$ cat src/rtl/qlf_k6n10_mp_add_seq_pkg.sv
// Shared definitions for the qlf_k6n10 multi-precision arithmetic sequencer:
// sequencer state encoding and the shortest usable hard carry chain.
package qlf_k6n10_arith_pkg;

    typedef enum logic [1:0] {
        IDLE  = 2'd0,
        RUN   = 2'd1,
        DRAIN = 2'd2
    } seq_state_e;

    localparam int unsigned MIN_CHAIN_WIDTH = 3;

    function automatic logic chain_width_ok(input int unsigned width);
        return (width >= MIN_CHAIN_WIDTH);
    endfunction

endpackage

$ cat src/rtl/qlf_k6n10_word_adder.sv
// One DATA_WIDTH-bit slice of the hard carry chain, built from adder_carry cells
// (propagate p = a ^ b, generate g = a). cmsb is the carry into the top bit.
module adder_carry (
    input  logic p,
    input  logic g,
    input  logic cin,
    output logic sumout,
    output logic cout
);
    assign sumout = p ^ cin;
    assign cout   = p ? cin : g;
endmodule

module qlf_k6n10_word_adder #(
    parameter int unsigned DATA_WIDTH = 8
) (
    input  logic [DATA_WIDTH-1:0] a,
    input  logic [DATA_WIDTH-1:0] b,
    input  logic                  cin,
    output logic [DATA_WIDTH-1:0] sum,
    output logic                  cout,
    output logic                  cmsb
);
    logic [DATA_WIDTH:0] carry_s;

    assign carry_s[0] = cin;

    for (genvar i = 0; i < DATA_WIDTH; i++) begin : g_cell
        adder_carry u_cell (
            .p      (a[i] ^ b[i]),
            .g      (a[i]),
            .cin    (carry_s[i]),
            .sumout (sum[i]),
            .cout   (carry_s[i+1])
        );
    end

    assign cout = carry_s[DATA_WIDTH];
    assign cmsb = carry_s[DATA_WIDTH-1];
endmodule

$ cat src/rtl/qlf_k6n10_mp_add_seq.sv
// Multi-precision add/subtract sequencer: streams NUM_WORDS operand words LSW first
// through one word-wide carry-chain slice, carrying between words in a register.
module qlf_k6n10_mp_add_seq
    import qlf_k6n10_arith_pkg::*;
#(
    parameter int unsigned DATA_WIDTH = 8,
    parameter int unsigned NUM_WORDS  = 4
) (
    input  logic                  clk,
    input  logic                  rst,
    input  logic                  start,
    input  logic                  sub,
    input  logic                  ci,
    output logic                  busy,
    input  logic                  in_valid,
    output logic                  in_ready,
    input  logic [DATA_WIDTH-1:0] in_a,
    input  logic [DATA_WIDTH-1:0] in_b,
    output logic                  out_valid,
    input  logic                  out_ready,
    output logic [DATA_WIDTH-1:0] out_y,
    output logic                  out_last,
    output logic                  out_co,
    output logic                  out_ovf,
    output logic                  done
);
    localparam int unsigned CW = $clog2(NUM_WORDS + 1);
    localparam logic [CW-1:0] LAST_CNT = CW'(NUM_WORDS - 1);

    if (!chain_width_ok(DATA_WIDTH)) begin : g_bad_width
        $error("qlf_k6n10_mp_add_seq: DATA_WIDTH is shorter than the minimum chain width");
    end
    if (NUM_WORDS < 1) begin : g_bad_words
        $error("qlf_k6n10_mp_add_seq: NUM_WORDS must be at least 1");
    end

    seq_state_e            state_q;
    logic [CW-1:0]         cnt_q;
    logic                  carry_q;
    logic                  sub_q;
    logic                  out_valid_q;
    logic [DATA_WIDTH-1:0] out_y_q;
    logic                  out_last_q;
    logic                  out_co_q;
    logic                  out_ovf_q;

    logic [DATA_WIDTH-1:0] bb_s;
    logic [DATA_WIDTH-1:0] sum_s;
    logic                  cout_s;
    logic                  cmsb_s;
    logic                  accept_s;
    logic                  take_s;
    logic                  is_last_s;
    logic [CW-1:0]         cnt_d;

    assign bb_s      = sub_q ? ~in_b : in_b;
    assign in_ready  = (state_q == RUN) & (~out_valid_q | out_ready);
    assign accept_s  = in_valid & in_ready;
    assign take_s    = out_valid_q & out_ready;
    assign is_last_s = (cnt_q == LAST_CNT);
    assign cnt_d     = cnt_q + {{(CW-1){1'b0}}, 1'b1};

    qlf_k6n10_word_adder #(
        .DATA_WIDTH (DATA_WIDTH)
    ) u_word_adder (
        .a    (in_a),
        .b    (bb_s),
        .cin  (carry_q),
        .sum  (sum_s),
        .cout (cout_s),
        .cmsb (cmsb_s)
    );

    // Sequencer FSM, word counter, inter-word carry and the single output register.
    always_ff @(posedge clk or posedge rst) begin
        if (rst) begin
            state_q     <= IDLE;
            cnt_q       <= {CW{1'b0}};
            carry_q     <= 1'b0;
            sub_q       <= 1'b0;
            out_valid_q <= 1'b0;
            out_y_q     <= {DATA_WIDTH{1'b0}};
            out_last_q  <= 1'b0;
            out_co_q    <= 1'b0;
            out_ovf_q   <= 1'b0;
        end else begin
            // A new word may enter in the same cycle the held word leaves.
            if (accept_s) begin
                out_valid_q <= 1'b1;
                out_y_q     <= sum_s;
                out_last_q  <= is_last_s;
                out_co_q    <= is_last_s & cout_s;
                out_ovf_q   <= is_last_s & (cout_s ^ cmsb_s);
                carry_q     <= cout_s;
                cnt_q       <= cnt_d;
            end else if (take_s) begin
                out_valid_q <= 1'b0;
                out_last_q  <= 1'b0;
                out_co_q    <= 1'b0;
                out_ovf_q   <= 1'b0;
            end

            case (state_q)
                IDLE: begin
                    if (start) begin
                        state_q <= RUN;
                        sub_q   <= sub;
                        carry_q <= ci;
                        cnt_q   <= {CW{1'b0}};
                    end
                end
                RUN: begin
                    if (accept_s && is_last_s) begin
                        state_q <= DRAIN;
                    end
                end
                DRAIN: begin
                    if (take_s && out_last_q) begin
                        state_q <= IDLE;
                    end
                end
                default: begin
                    state_q <= IDLE;
                end
            endcase
        end
    end

    assign busy      = (state_q != IDLE);
    assign out_valid = out_valid_q;
    assign out_y     = out_y_q;
    assign out_last  = out_last_q;
    assign out_co    = out_co_q;
    assign out_ovf   = out_ovf_q;
    assign done      = take_s & out_last_q;
endmodule
$ cat config.mk
export PLATFORM = asap7
export DESIGN_NAME = qlf_k6n10_mp_add_seq
export DESIGN_NICKNAME = d
export VERILOG_FILES = /design/src/rtl/qlf_k6n10_mp_add_seq_pkg.sv /design/src/rtl/qlf_k6n10_word_adder.sv /design/src/rtl/qlf_k6n10_mp_add_seq.sv
export SDC_FILE = /design/constraint.sdc
export NUM_CORES = 1
export LEC_CHECK = 0
export BUFFER_PORTS_ARGS = -buffer_cell BUFx4_ASAP7_75t_R
export CAP_MARGIN = 25
export CORE_ASPECT_RATIO = 1.1
export CORE_UTILIZATION = 45
export CORNER = TC
export DETAILED_ROUTE_END_ITERATION = 8
export GPL_ROUTABILITY_DRIVEN = 0
export GPL_TIMING_DRIVEN = 0
export MAX_ROUTING_LAYER = M5
export PLACE_DENSITY = 0.71
export SLEW_MARGIN = 20
export SYNTH_ARGS = -nofsm -noshare
export SYNTH_HDL_FRONTEND = slang
export SYNTH_SLANG_ARGS = --single-unit
$ cat constraint.sdc
# times in ps, capacitances in fF
create_clock -name clk -period 366 [get_ports clk]
set_input_delay 73.2 -clock clk [delete_from_list [all_inputs] [get_ports clk]]
set_output_delay 73.2 -clock clk [all_outputs]
set_load 0.5 [all_outputs]
==> impl_results.md, run 1 <==
* Die Ht at 9.02 um
* Critical path buffers and inverters at 2
* CTS root buf: BUFx2
* Gr usage total at 0.0852
* Critical path launch point type: register
* Pin count of the biggest net entering global routing at 20
* Max Fclk at 2760 MHz
* Ys flop type: DFFASRHQNx1
* Synth warn at 1
* Async set-or-reset flop fraction in the synthesized netlist at 1.00
* Cell leakage power at 23.7 nW
* Share of cells above drive strength 1 at 0.493
* Slowest-stage cell, CP: DFFASRHQNx1
* Reg2Reg Capture Point: out_ovf$_DFFE_PP0P_
* Fin cells at 259
* ANT nets after route at 0
* CP delay by family, top: compound AO/OA/AOI/OAI gates
* Initial Util at 0.472
* Cell variety after synth at 34
* Grt ovf at 0
* Fin nets at 234
* Port bufs at 36
* Final HPWL DP at 308 um
* Clk pin slew, worst setup/hold paths at 36 ps
* First-pass DRT Iterations at 3
* Cells resized by post-CTS repair at 0
* WL per Instance at 1.45 um
* Instance area at placement at 26.0 um2
* Total vias in the final route at 1,437
* Die width at 8.38 um
* Post-synthesis cell count at 144
* Die area at 75.6 um2
* Number of max-cap violations at 0
* Total CTS buffers at 3
* Clock Latency Late Sink at 47 ps
* Hold buffer count at CTS at 0
* Layout filler cell count at 248
* CP Capture Type: register
* Mapped cell area at 20.2 um2
* CP arrival at 392 ps
* Final Cell Area at 27.1 um2
* Crit path required time at 396 ps
* Sequential-to-total area share from yosys stat at 0.357
* DRT Wirelength at 375 um
* CTS max path bufs at 2
* Pins Over Slew Limit at 0
* Worst Setup EP: out_ovf$_DFFE_PP0P_
* Reg2reg setup slack at 4 ps
* Skew final at 4.48 ps
* RSZ-0062 raised after global routing: true
* Stages on the worst setup path at 11
* Ant. Diodes at 0
* CP Cell Sequence: BUFx12 > OA211x2 > OA22x2 > NOR2x2 > MAJx2 > AOI21x1 > AO21x2 > FAx1 > INVx1 > NOR2x1 > AO221x2
* Status: completed
* Iter 0 DRT Violations at 28
* Worst vdd ir at 0.00107 V
* Power Dens Cells at 4860 nW/um2
* DRC viols at 0
* CP startpoint: sub_q$_DFFE_PP0P_
* Reg2Reg Launch Point: sub_q$_DFFE_PP0P_
* Mean Syn Cell Area at 0.140 um2
* Final period utilization at 0.989
* FF+latch area at 7.20 um2
* R2R depth at 11
* Fin crit period at 362 ps
* Area added between synthesis and finish at 34.4%
* Avg Vias per Cell at 5.55
* Max stage delay on crit path at 71 ps
* Area of the multi-input gates at 11.0 um2
* Tightest Pin Transition at 163 ps
* Clock Sinks at 19
* Number of global-route vias before repair at 1,507
* Final setup vio count at 0
* Ports at 38
* H-tree Lvls at 1
* CORE AREA at 42.6 um2
* Worst min path class: in -> reg
* Fin. Hold Viols at 0
* Slew Limit Headroom at 0.492
* CTS tree: built
* Kind of critical path: reg -> reg
* Seq cells post-synth at 19
* Largest fanout on the critical path at 5
* Cell total after placement at 248
* # rows at 25
* First-pass GRT wire length at 627 um
[how the worst min path moves through the flow]
stage          cells after the start              endpoint                 start  slack [ps]
6_report                           2     carry_q$_DFF_PP0_                    ci          48
5_1_grt                            2     sub_q$_DFFE_PP0P_                   sub          47
4_1_cts                            2     carry_q$_DFF_PP0_                    ci          48
3_5_place_dp                       1  out_last$_DFFE_PP0P_  out_last$_DFFE_PP0P_          57
3_3_place_gp                       1  out_last$_DFFE_PP0P_  out_last$_DFFE_PP0P_          57
2_1_floorplan                      1  out_last$_DFFE_PP0P_  out_last$_DFFE_PP0P_          55
[worst reg2reg max path, stage by stage (launching register included)]
cell	delay, ps
DFFASRHQNx1	71
BUFx12	33
OA211x2	36
OA22x2	30
NOR2x2	13
MAJx2	27
AOI21x1	13
AO21x2	31
FAx1	27
INVx1	23
NOR2x1	13
AO221x2	29
[cells in the final DEF (no fill, tap or decap), types with 2 or more instances in the layout]
| master | n |
|---|---|
| OA21x2 | 7 |
| XOR2x2 | 4 |
| NAND2x1 | 4 |
| XNOR2x2 | 17 |
| AOI21x1 | 2 |
| OAI21x1 | 2 |
| OR2x2 | 5 |
| BUFx6f | 2 |
| AO21x1 | 12 |
| OA211x2 | 3 |
| MAJx2 | 3 |
| TIEHIx1 | 19 |
| INVx1 | 27 |
| AOI211x1 | 3 |
| AND2x2 | 5 |
| BUFx2 | 5 |
| OR3x1 | 3 |
| AO32x1 | 2 |
| AND3x1 | 3 |
| BUFx4 | 36 |
| BUFx3 | 7 |
| NOR2x1 | 5 |
| DFFASRHQNx1 | 19 |
[cell usage after synthesis, types with 2 or more instances]
master        n  area, um2
AND2x2        5      0.437
AND3x1        3      0.262
AO21x1       12       1.05
AO32x1        2      0.233
AOI211x1      3      0.525
AOI21x1       2      0.233
BUFx2         2      0.146
BUFx6f        2      0.292
DFFASRHQNx1  19       7.20
INVx1        27       1.18
MAJx2         3      0.394
NAND2x1       4      0.350
NOR2x1        5      0.437
OA211x2       3      0.350
OA21x2        7      0.714
OAI21x1       2      0.233
OR2x2         5      0.437
OR3x1         3      0.262
XNOR2x2      17       2.73
XOR2x2        4      0.642
[stage by stage]
step / worst slack (ps) / TNS, ps / total power [mW] / hold slack [ps] / util
floorplan: 1.58 / 0 / 0.0788 / 54.7 / -
detailed placement: -16.1 / -35.8 / 0.0891 / 56.8 / 0.611
global route: -5.48 / -10.3 / 0.135 / 47.2 / 0.635
global placement: -14.7 / -30.3 / 0.0885 / 56.6 / 0.611
finish: 3.86 / 0 / 0.132 / 48.4 / 0.635
CTS: 0.255 / 0 / 0.129 / 48.2 / 0.629
[report_power, final]
group | switching (mW) | internal, mW | leakage, nW
combinational | 0.0221 | 0.0292 | 20.1
sequential | 0.000383 | 0.0397 | 3.07
clock | 0.0202 | 0.0199 | 0.512
total | 0.0426 | 0.0889 | 23.7
[kinds of logic after synthesis]
| kind of cell | Yosys count | synth area share |
|---|---|---|
| AND/OR/NAND/NOR | 27 | 0.123 |
| flip-flops | 19 | 0.357 |
| other | 1 | 0.00217 |
| adder cells (fa/ha/maj) | 5 | 0.0369 |
| AO/OA/AOI/OAI | 38 | 0.217 |
| XOR/XNOR | 21 | 0.167 |
| buffers and inverters | 33 | 0.0962 |
[repair_timing]
item | 4_1_cts | 5_1_grt
setup buffers | 4 | 3
endpoints found under the setup margin | 3 | 3
pin swaps | 2 | 7
[final cells by class]
type | instances | share of cell area
clock buffers | 4 | 0.0156
tie cells | 19 | 0.0307
well taps | 50 | 0.0539
flip-flops and latches | 19 | 0.266
repair buffers | 43 | 0.158
plain buffers | 5 | 0.0248
inverters | 28 | 0.0458
multi-input cells | 91 | 0.405
[routing by layer]
layer | vias up | wire, um | global-route usage | share of wire
M7 | - | 0 | - | 0
M4 | 26 | 18 | 0.0135 | 0.048
M6 | 0 | 0 | - | 0
M1 | 572 | - | - | -
M2 | 773 | 138 | 0.132 | 0.37
M3 | 66 | 191 | 0.141 | 0.51
M5 | 0 | 26 | 0.0299 | 0.069
[state kept, by name, summed over array words and instances (netlist names)]
name,count
out_ovf,1
out_valid,1
state_q,2
out_last,1
sub_q,1
out_co,1
cnt_q,3
out_y,8
carry_q,1
Note: power is estimated with default switching activity, not from simulation.
==> inputs of run 2 (changes only) <==
--- a/config.mk
+++ b/config.mk
@@ -8,13 +8,13 @@
 export BUFFER_PORTS_ARGS = -buffer_cell BUFx4_ASAP7_75t_R
 export CAP_MARGIN = 25
 export CORE_ASPECT_RATIO = 1.1
-export CORE_UTILIZATION = 45
+export CORE_UTILIZATION = 49
 export CORNER = TC
 export DETAILED_ROUTE_END_ITERATION = 8
 export GPL_ROUTABILITY_DRIVEN = 0
 export GPL_TIMING_DRIVEN = 0
 export MAX_ROUTING_LAYER = M5
-export PLACE_DENSITY = 0.71
+export PLACE_DENSITY_LB_ADDON = 0.25
 export SLEW_MARGIN = 20
 export SYNTH_ARGS = -nofsm -noshare
 export SYNTH_HDL_FRONTEND = slang
==> run 2 against run 1 <==
Die area is 6.3% lower. Non-clock buffer count rose by 2. Hold slack gained 2.7 ps. Clock skew decreased by 1.0 ps. Largest cell class unchanged. Count of clock-buffer cells in the layout unchanged. Core utilization rose by 5.6 points. Global-route usage increased by 0.35 points. First-iteration DRC count is 32% lower. Total power is 6.5% lower. Clock power is 25% lower. Final cell count unchanged.
==> impl_results.md, run 2 (synthesis gave the netlist of run 1 again) <==
* Status: completed
* Clock Latency Late Sink at 45 ps
* RSZ-0062 raised after global routing: true
* Die area at 70.8 um2
* WL per Instance at 1.49 um
* Layout filler cell count at 209
* Die width at 8.11 um
* H-tree Lvls at 1
* Worst vdd ir at 0.00111 V
* Skew final at 3.44 ps
* Largest fanout on the critical path at 6
* Grt ovf at 0
* FF+latch area at 7.20 um2
* Cells resized by post-CTS repair at 0
* Final setup vio count at 0
* Hold Startpoint: ci
* Total CTS buffers at 3
* CP Capture Type: register
* Crit path required time at 408 ps
* Gr usage total at 0.0887
* Reg2Reg Launch Point: sub_q$_DFFE_PP0P_
* Area added between synthesis and finish at 34.3%
* Kind of critical path: reg -> reg
* Slew Limit Headroom at 0.496
* DRT Wirelength at 386 um
* Fin. Hold Viols at 0
* Final period utilization at 0.984
* Iter 0 DRT Violations at 19
* Share of cells above drive strength 1 at 0.498
* First-pass DRT Iterations at 4
* First-pass GRT wire length at 632 um
* Pin count of the biggest net entering global routing at 20
* Cell leakage power at 23.7 nW
* Die Ht at 8.73 um
* M4 usage at 0.0231
* Initial Util at 0.514
* Clk pin slew, worst setup/hold paths at 32 ps
* Avg Vias per Cell at 5.56
* Tightest Pin Transition at 161 ps
* CTS root buf: BUFx2
* CTS max path bufs at 2
* WHS at 51.1 ps
* Final HPWL DP at 313 um
* Fin crit period at 360 ps
* CP startpoint: sub_q$_DFFE_PP0P_
* DRC viols at 0
* Ports at 38
* Number of global-route vias before repair at 1,423
* M2 Use GR at 0.139
* Max reg flops at 8
* Pins Over Slew Limit at 0
* Ant. Diodes at 0
* CORE AREA at 39.2 um2
* Worst min path class: in -> reg
* Busiest grt layer: M3
* # rows at 24
* Clock Sinks at 19
* Area of the multi-input gates at 11.0 um2
* Number of max-cap violations at 0
* CTS tree: built
* Power Dens Cells at 4550 nW/um2
* Most common cell after layout, fill and taps aside: BUFx4
* Critical path launch point type: register
* Port bufs at 36
* Total vias in the final route at 1,439
* CP arrival at 402 ps
* ANT nets after route at 0
* Max Fclk at 2780 MHz
* Core Util, Final at 0.690
* Fin nets at 236
* Commonest cells after routing, fill and taps aside: 36 x BUFx4, 27 x INVx1, 19 x DFFASRHQNx1, 19 x TIEHIx1, 17 x XNOR2x2
* Grt M3 use at 0.145
* Hold buffer count at CTS at 0
-- run 2: final cells by class --
class	instances	area share
well taps	48	0.0517
flip-flops and latches	19	0.266
multi-input cells	91	0.405
repair buffers	45	0.165
inverters	28	0.0458
plain buffers	5	0.0248
tie cells	19	0.0307
clock buffers	4	0.0108
-- run 2: worst paths after layout --
| path | end | slack, ps | cells past startpoint |
|---|---|---|---|
| worst max-delay path | out_ovf$_DFFE_PP0P_ | 6 | 11 |
| worst min-delay path | carry_q$_DFF_PP0_ | 51 | 2 |
| max in group asynchronous | out_co$_DFFE_PP0P_ | 267 | 2 |
| worst min register to register | out_last$_DFFE_PP0P_ | 55 | 1 |
| worst max register to register | out_ovf$_DFFE_PP0P_ | 6 | 11 |
| min in group asynchronous | out_y[0]$_DFFE_PP0P_ | 69 | 2 |
-- run 2: power breakdown --
part	switching (mW)	internal [mW]	total [mW]
Combinational	0.0224	0.0305	0.0530
Sequential	0.000377	0.0398	0.0402
Clock	0.0187	0.0112	0.0299
-- run 2: metrics by stage --
stage / instance area [um2] / TNS [ps] / instances / worst slack [ps] / power [mW]
final: 27.1 / 0 / 259 / 5.93 / 0.123
after global routing: 27.1 / -6.48 / 259 / -3.44 / 0.127
after global placement: 26.0 / -25.5 / 246 / -14.2 / 0.0884
after detailed placement: 26.0 / -42.2 / 246 / -19.4 / 0.0894
after floorplan: 20.9 / 0 / 162 / 1.58 / 0.0788
after CTS: 26.6 / 0 / 254 / 0.626 / 0.120
-- run 2: repair_timing --
action | 4_1_cts | 5_1_grt
setup endpoints to repair | 3 | 2
setup buffers | 4 | 5
pin swaps | 2 | 8
-- run 2: worst max-delay path: stages (launching register included) --
cell and delay (ps):
DFFASRHQNx1 70, BUFx12 33, OA211x2 35, OA22x2 30, NOR2x2 12, MAJx2 28, AOI21x1 14, AO21x2 30
FAx1 26, OR2x2 29, AOI211x1 10, AO221x2 38
-- run 2: per-layer routing --
| metal | up-vias | routed length (um) |
|---|---|---|
| M1 | 576 | - |
| M5 | 0 | 18 |
| M2 | 762 | 137 |
| M4 | 22 | 31 |
| M3 | 79 | 199 |
| M7 | - | 0 |
| M6 | 0 | 0 |
==> inputs of run 3 (changes only) <==
--- a/config.mk
+++ b/config.mk
@@ -8,8 +8,9 @@
 export BUFFER_PORTS_ARGS = -buffer_cell BUFx4_ASAP7_75t_R
 export CAP_MARGIN = 25
 export CORE_ASPECT_RATIO = 1.1
-export CORE_UTILIZATION = 49
+export CORE_UTILIZATION = 50
 export CORNER = TC
+export CTS_BUF_LIST = BUFx8_ASAP7_75t_R
 export DETAILED_ROUTE_END_ITERATION = 8
 export GPL_ROUTABILITY_DRIVEN = 0
 export GPL_TIMING_DRIVEN = 0
==> run 3 against run 2 <==
Wire length up 3.1%. Count of clock-buffer cells in the layout is 1 lower. Fmax decreased by 0.36%. Clock skew shrank 2.1 ps. Sequential share of layout area decreased by 0.19 points. Total power is 15% higher. Worst setup slack worse by 1.3 ps. Largest cell class unchanged. First-iteration DRC count grew 120%. Global-route usage increased by 0.52 points. Largest power group unchanged.
==> impl_results.md, run 3 (synthesis gave the netlist of run 1 again) <==
* Int Pwr at 98.7 uW
* Ant. Diodes at 0
* Clock Sinks at 19
* Crit path required time at 405 ps
* Final setup margin at 4.63 ps
* Fin crit period at 361 ps
* Pwr Total at 142 uW
* Total CTS buffers at 3
* Cell leakage power at 24.1 nW
* Skew final at 1.32 ps
* Commonest cells after routing, fill and taps aside: 36 x BUFx4, 28 x INVx1, 19 x DFFASRHQNx1, 19 x TIEHIx1, 17 x XNOR2x2
* Comb power frac at 0.372
* Final HPWL DP at 310 um
* Initial Util at 0.519
* Net Sw Frac at 0.302
* Clock power share at 0.341
* Cells resized by post-CTS repair at 0
* RSZ-0062 raised after global routing: true
* Area added between synthesis and finish at 35.2%
* H-tree Lvls at 1
* WL per Instance at 1.54 um
* Switching pwr at 42.8 uW
* Avg Vias per Cell at 5.74
* Most common cell after layout, fill and taps aside: BUFx4
* Tightest Pin Transition at 166 ps
* Final TNS setup at 0 ps
* Share of cells above drive strength 1 at 0.490
* Number of global-route vias before repair at 1,461
* CTS max path bufs at 2
* Register share of total power at 0.287
* Clk pin slew, worst setup/hold paths at 14 ps
* Worst min path class: reg -> reg
* CORE AREA at 38.8 um2
* Core Util, Final at 0.702
* Die Ht at 8.66 um
* Iter 0 DRT Violations at 42
* Total vias in the final route at 1,481
* Worst vdd ir at 0.00145 V
* Power Dens Cells at 5200 nW/um2
* Pins Over Slew Limit at 0
* CP Capture Type: register
* Port bufs at 36
* Die width at 8.05 um
* Status: completed
* CTS tree: built
* Hold buffer count at CTS at 0
* Max reg flops at 8
* Pin count of the biggest net entering global routing at 20
* Fin cells at 258
* Critical path launch point type: register
* First-pass GRT wire length at 654 um
* Kind of critical path: reg -> reg
* Cell total after placement at 246
* First-pass DRT Iterations at 3
* Final setup vio count at 0
* DRC viols at 0
* Fin. Hold Viols at 0
* Largest fanout on the critical path at 5
* Ports at 38
* CP arrival at 400 ps
* Number of max-cap violations at 0
* ANT nets after route at 0
* CTS root buf: BUFx8
* Grt ovf at 0
* Fin nets at 235
* Max Fclk at 2770 MHz
* Final period utilization at 0.987
* DRT Wirelength at 398 um
* Die area at 69.7 um2
* Gr usage total at 0.0939
* Clock Latency Late Sink at 44 ps
* # rows at 24
* Slew Limit Headroom at 0.482
* Dpl ws at -18.9 ps
run 3: cell count changes in the layout (fill, tap and decap cells not counted):
cell / delta
BUFx2: -4
BUFx8: +3
BUFx3: -1
INVx1: +1
run 3: path summary, 6_finish.rpt:
check,start,end,slack [ps],cells after the start
worst max-delay path,sub_q$_DFFE_PP0P_,carry_q$_DFF_PP0_,5,11
worst min-delay path,out_last$_DFFE_PP0P_,out_last$_DFFE_PP0P_,57,1
worst max register to register,sub_q$_DFFE_PP0P_,carry_q$_DFF_PP0_,5,11
worst min register to register,out_last$_DFFE_PP0P_,out_last$_DFFE_PP0P_,57,1
max in group asynchronous,rst,out_co$_DFFE_PP0P_,263,2
min in group asynchronous,rst,out_y[1]$_DFFE_PP0P_,75,2
run 3: power by group through the flow:
stage / combinational [mW] / clock, mW / sequential [mW]
5_1_grt: 0.0549 / 0.0505 / 0.0406
6_report: 0.0527 / 0.0483 / 0.0407
3_3_place_gp: 0.0467 / 0 / 0.0416
4_1_cts: 0.0494 / 0.0488 / 0.0407
2_1_floorplan: 0.0372 / 0 / 0.0416
3_5_place_dp: 0.0476 / 0 / 0.0417
run 3: area by class of cell:
type	instances	area (um2)
fillers	214	11.6
multi-input cells	91	11.0
flip-flops and latches	19	7.20
repair buffers	44	4.37
well taps	48	1.40
inverters	28	1.24
tie cells	19	0.831
plain buffers	5	0.671
clock buffers	3	0.525
clock inverters	1	0.0437
run 3: routing by layer:
layer  global-route usage  vias up  share of wire  wire length (um)
M7                      -        -              0                 0
M6                      -        0              0                 0
M5                 0.0270        0          0.048                19
M4                 0.0235       22          0.088                35
M3                  0.148       86           0.51               203
M2                  0.152      799           0.35               140
M1                      -      574              -                 -
run 3: timing repair:
item	in CTS	in global routing
setup buffers	4	4
pin swaps	1	6
setup endpoints to repair	3	3
run 3: metrics by stage:
step	hold WS, ps	cell area, um2
floorplan	54.7	20.9
global placement	56.6	26.0
detailed placement	57.7	26.0
CTS	57.4	26.9
global route	58.1	27.3
finish	57.5	27.3
run 3: worst max-delay path, cell delays in order (launching register included):
cell,delay (ps)
DFFASRHQNx1,65
BUFx12,33
OA211x2,35
OA22x2,30
NOR2x2,13
MAJx2,29
AOI21x1,13
AO21x2,30
FAx1,26
INVx1,23
OA211x2,35
AO21x1,23
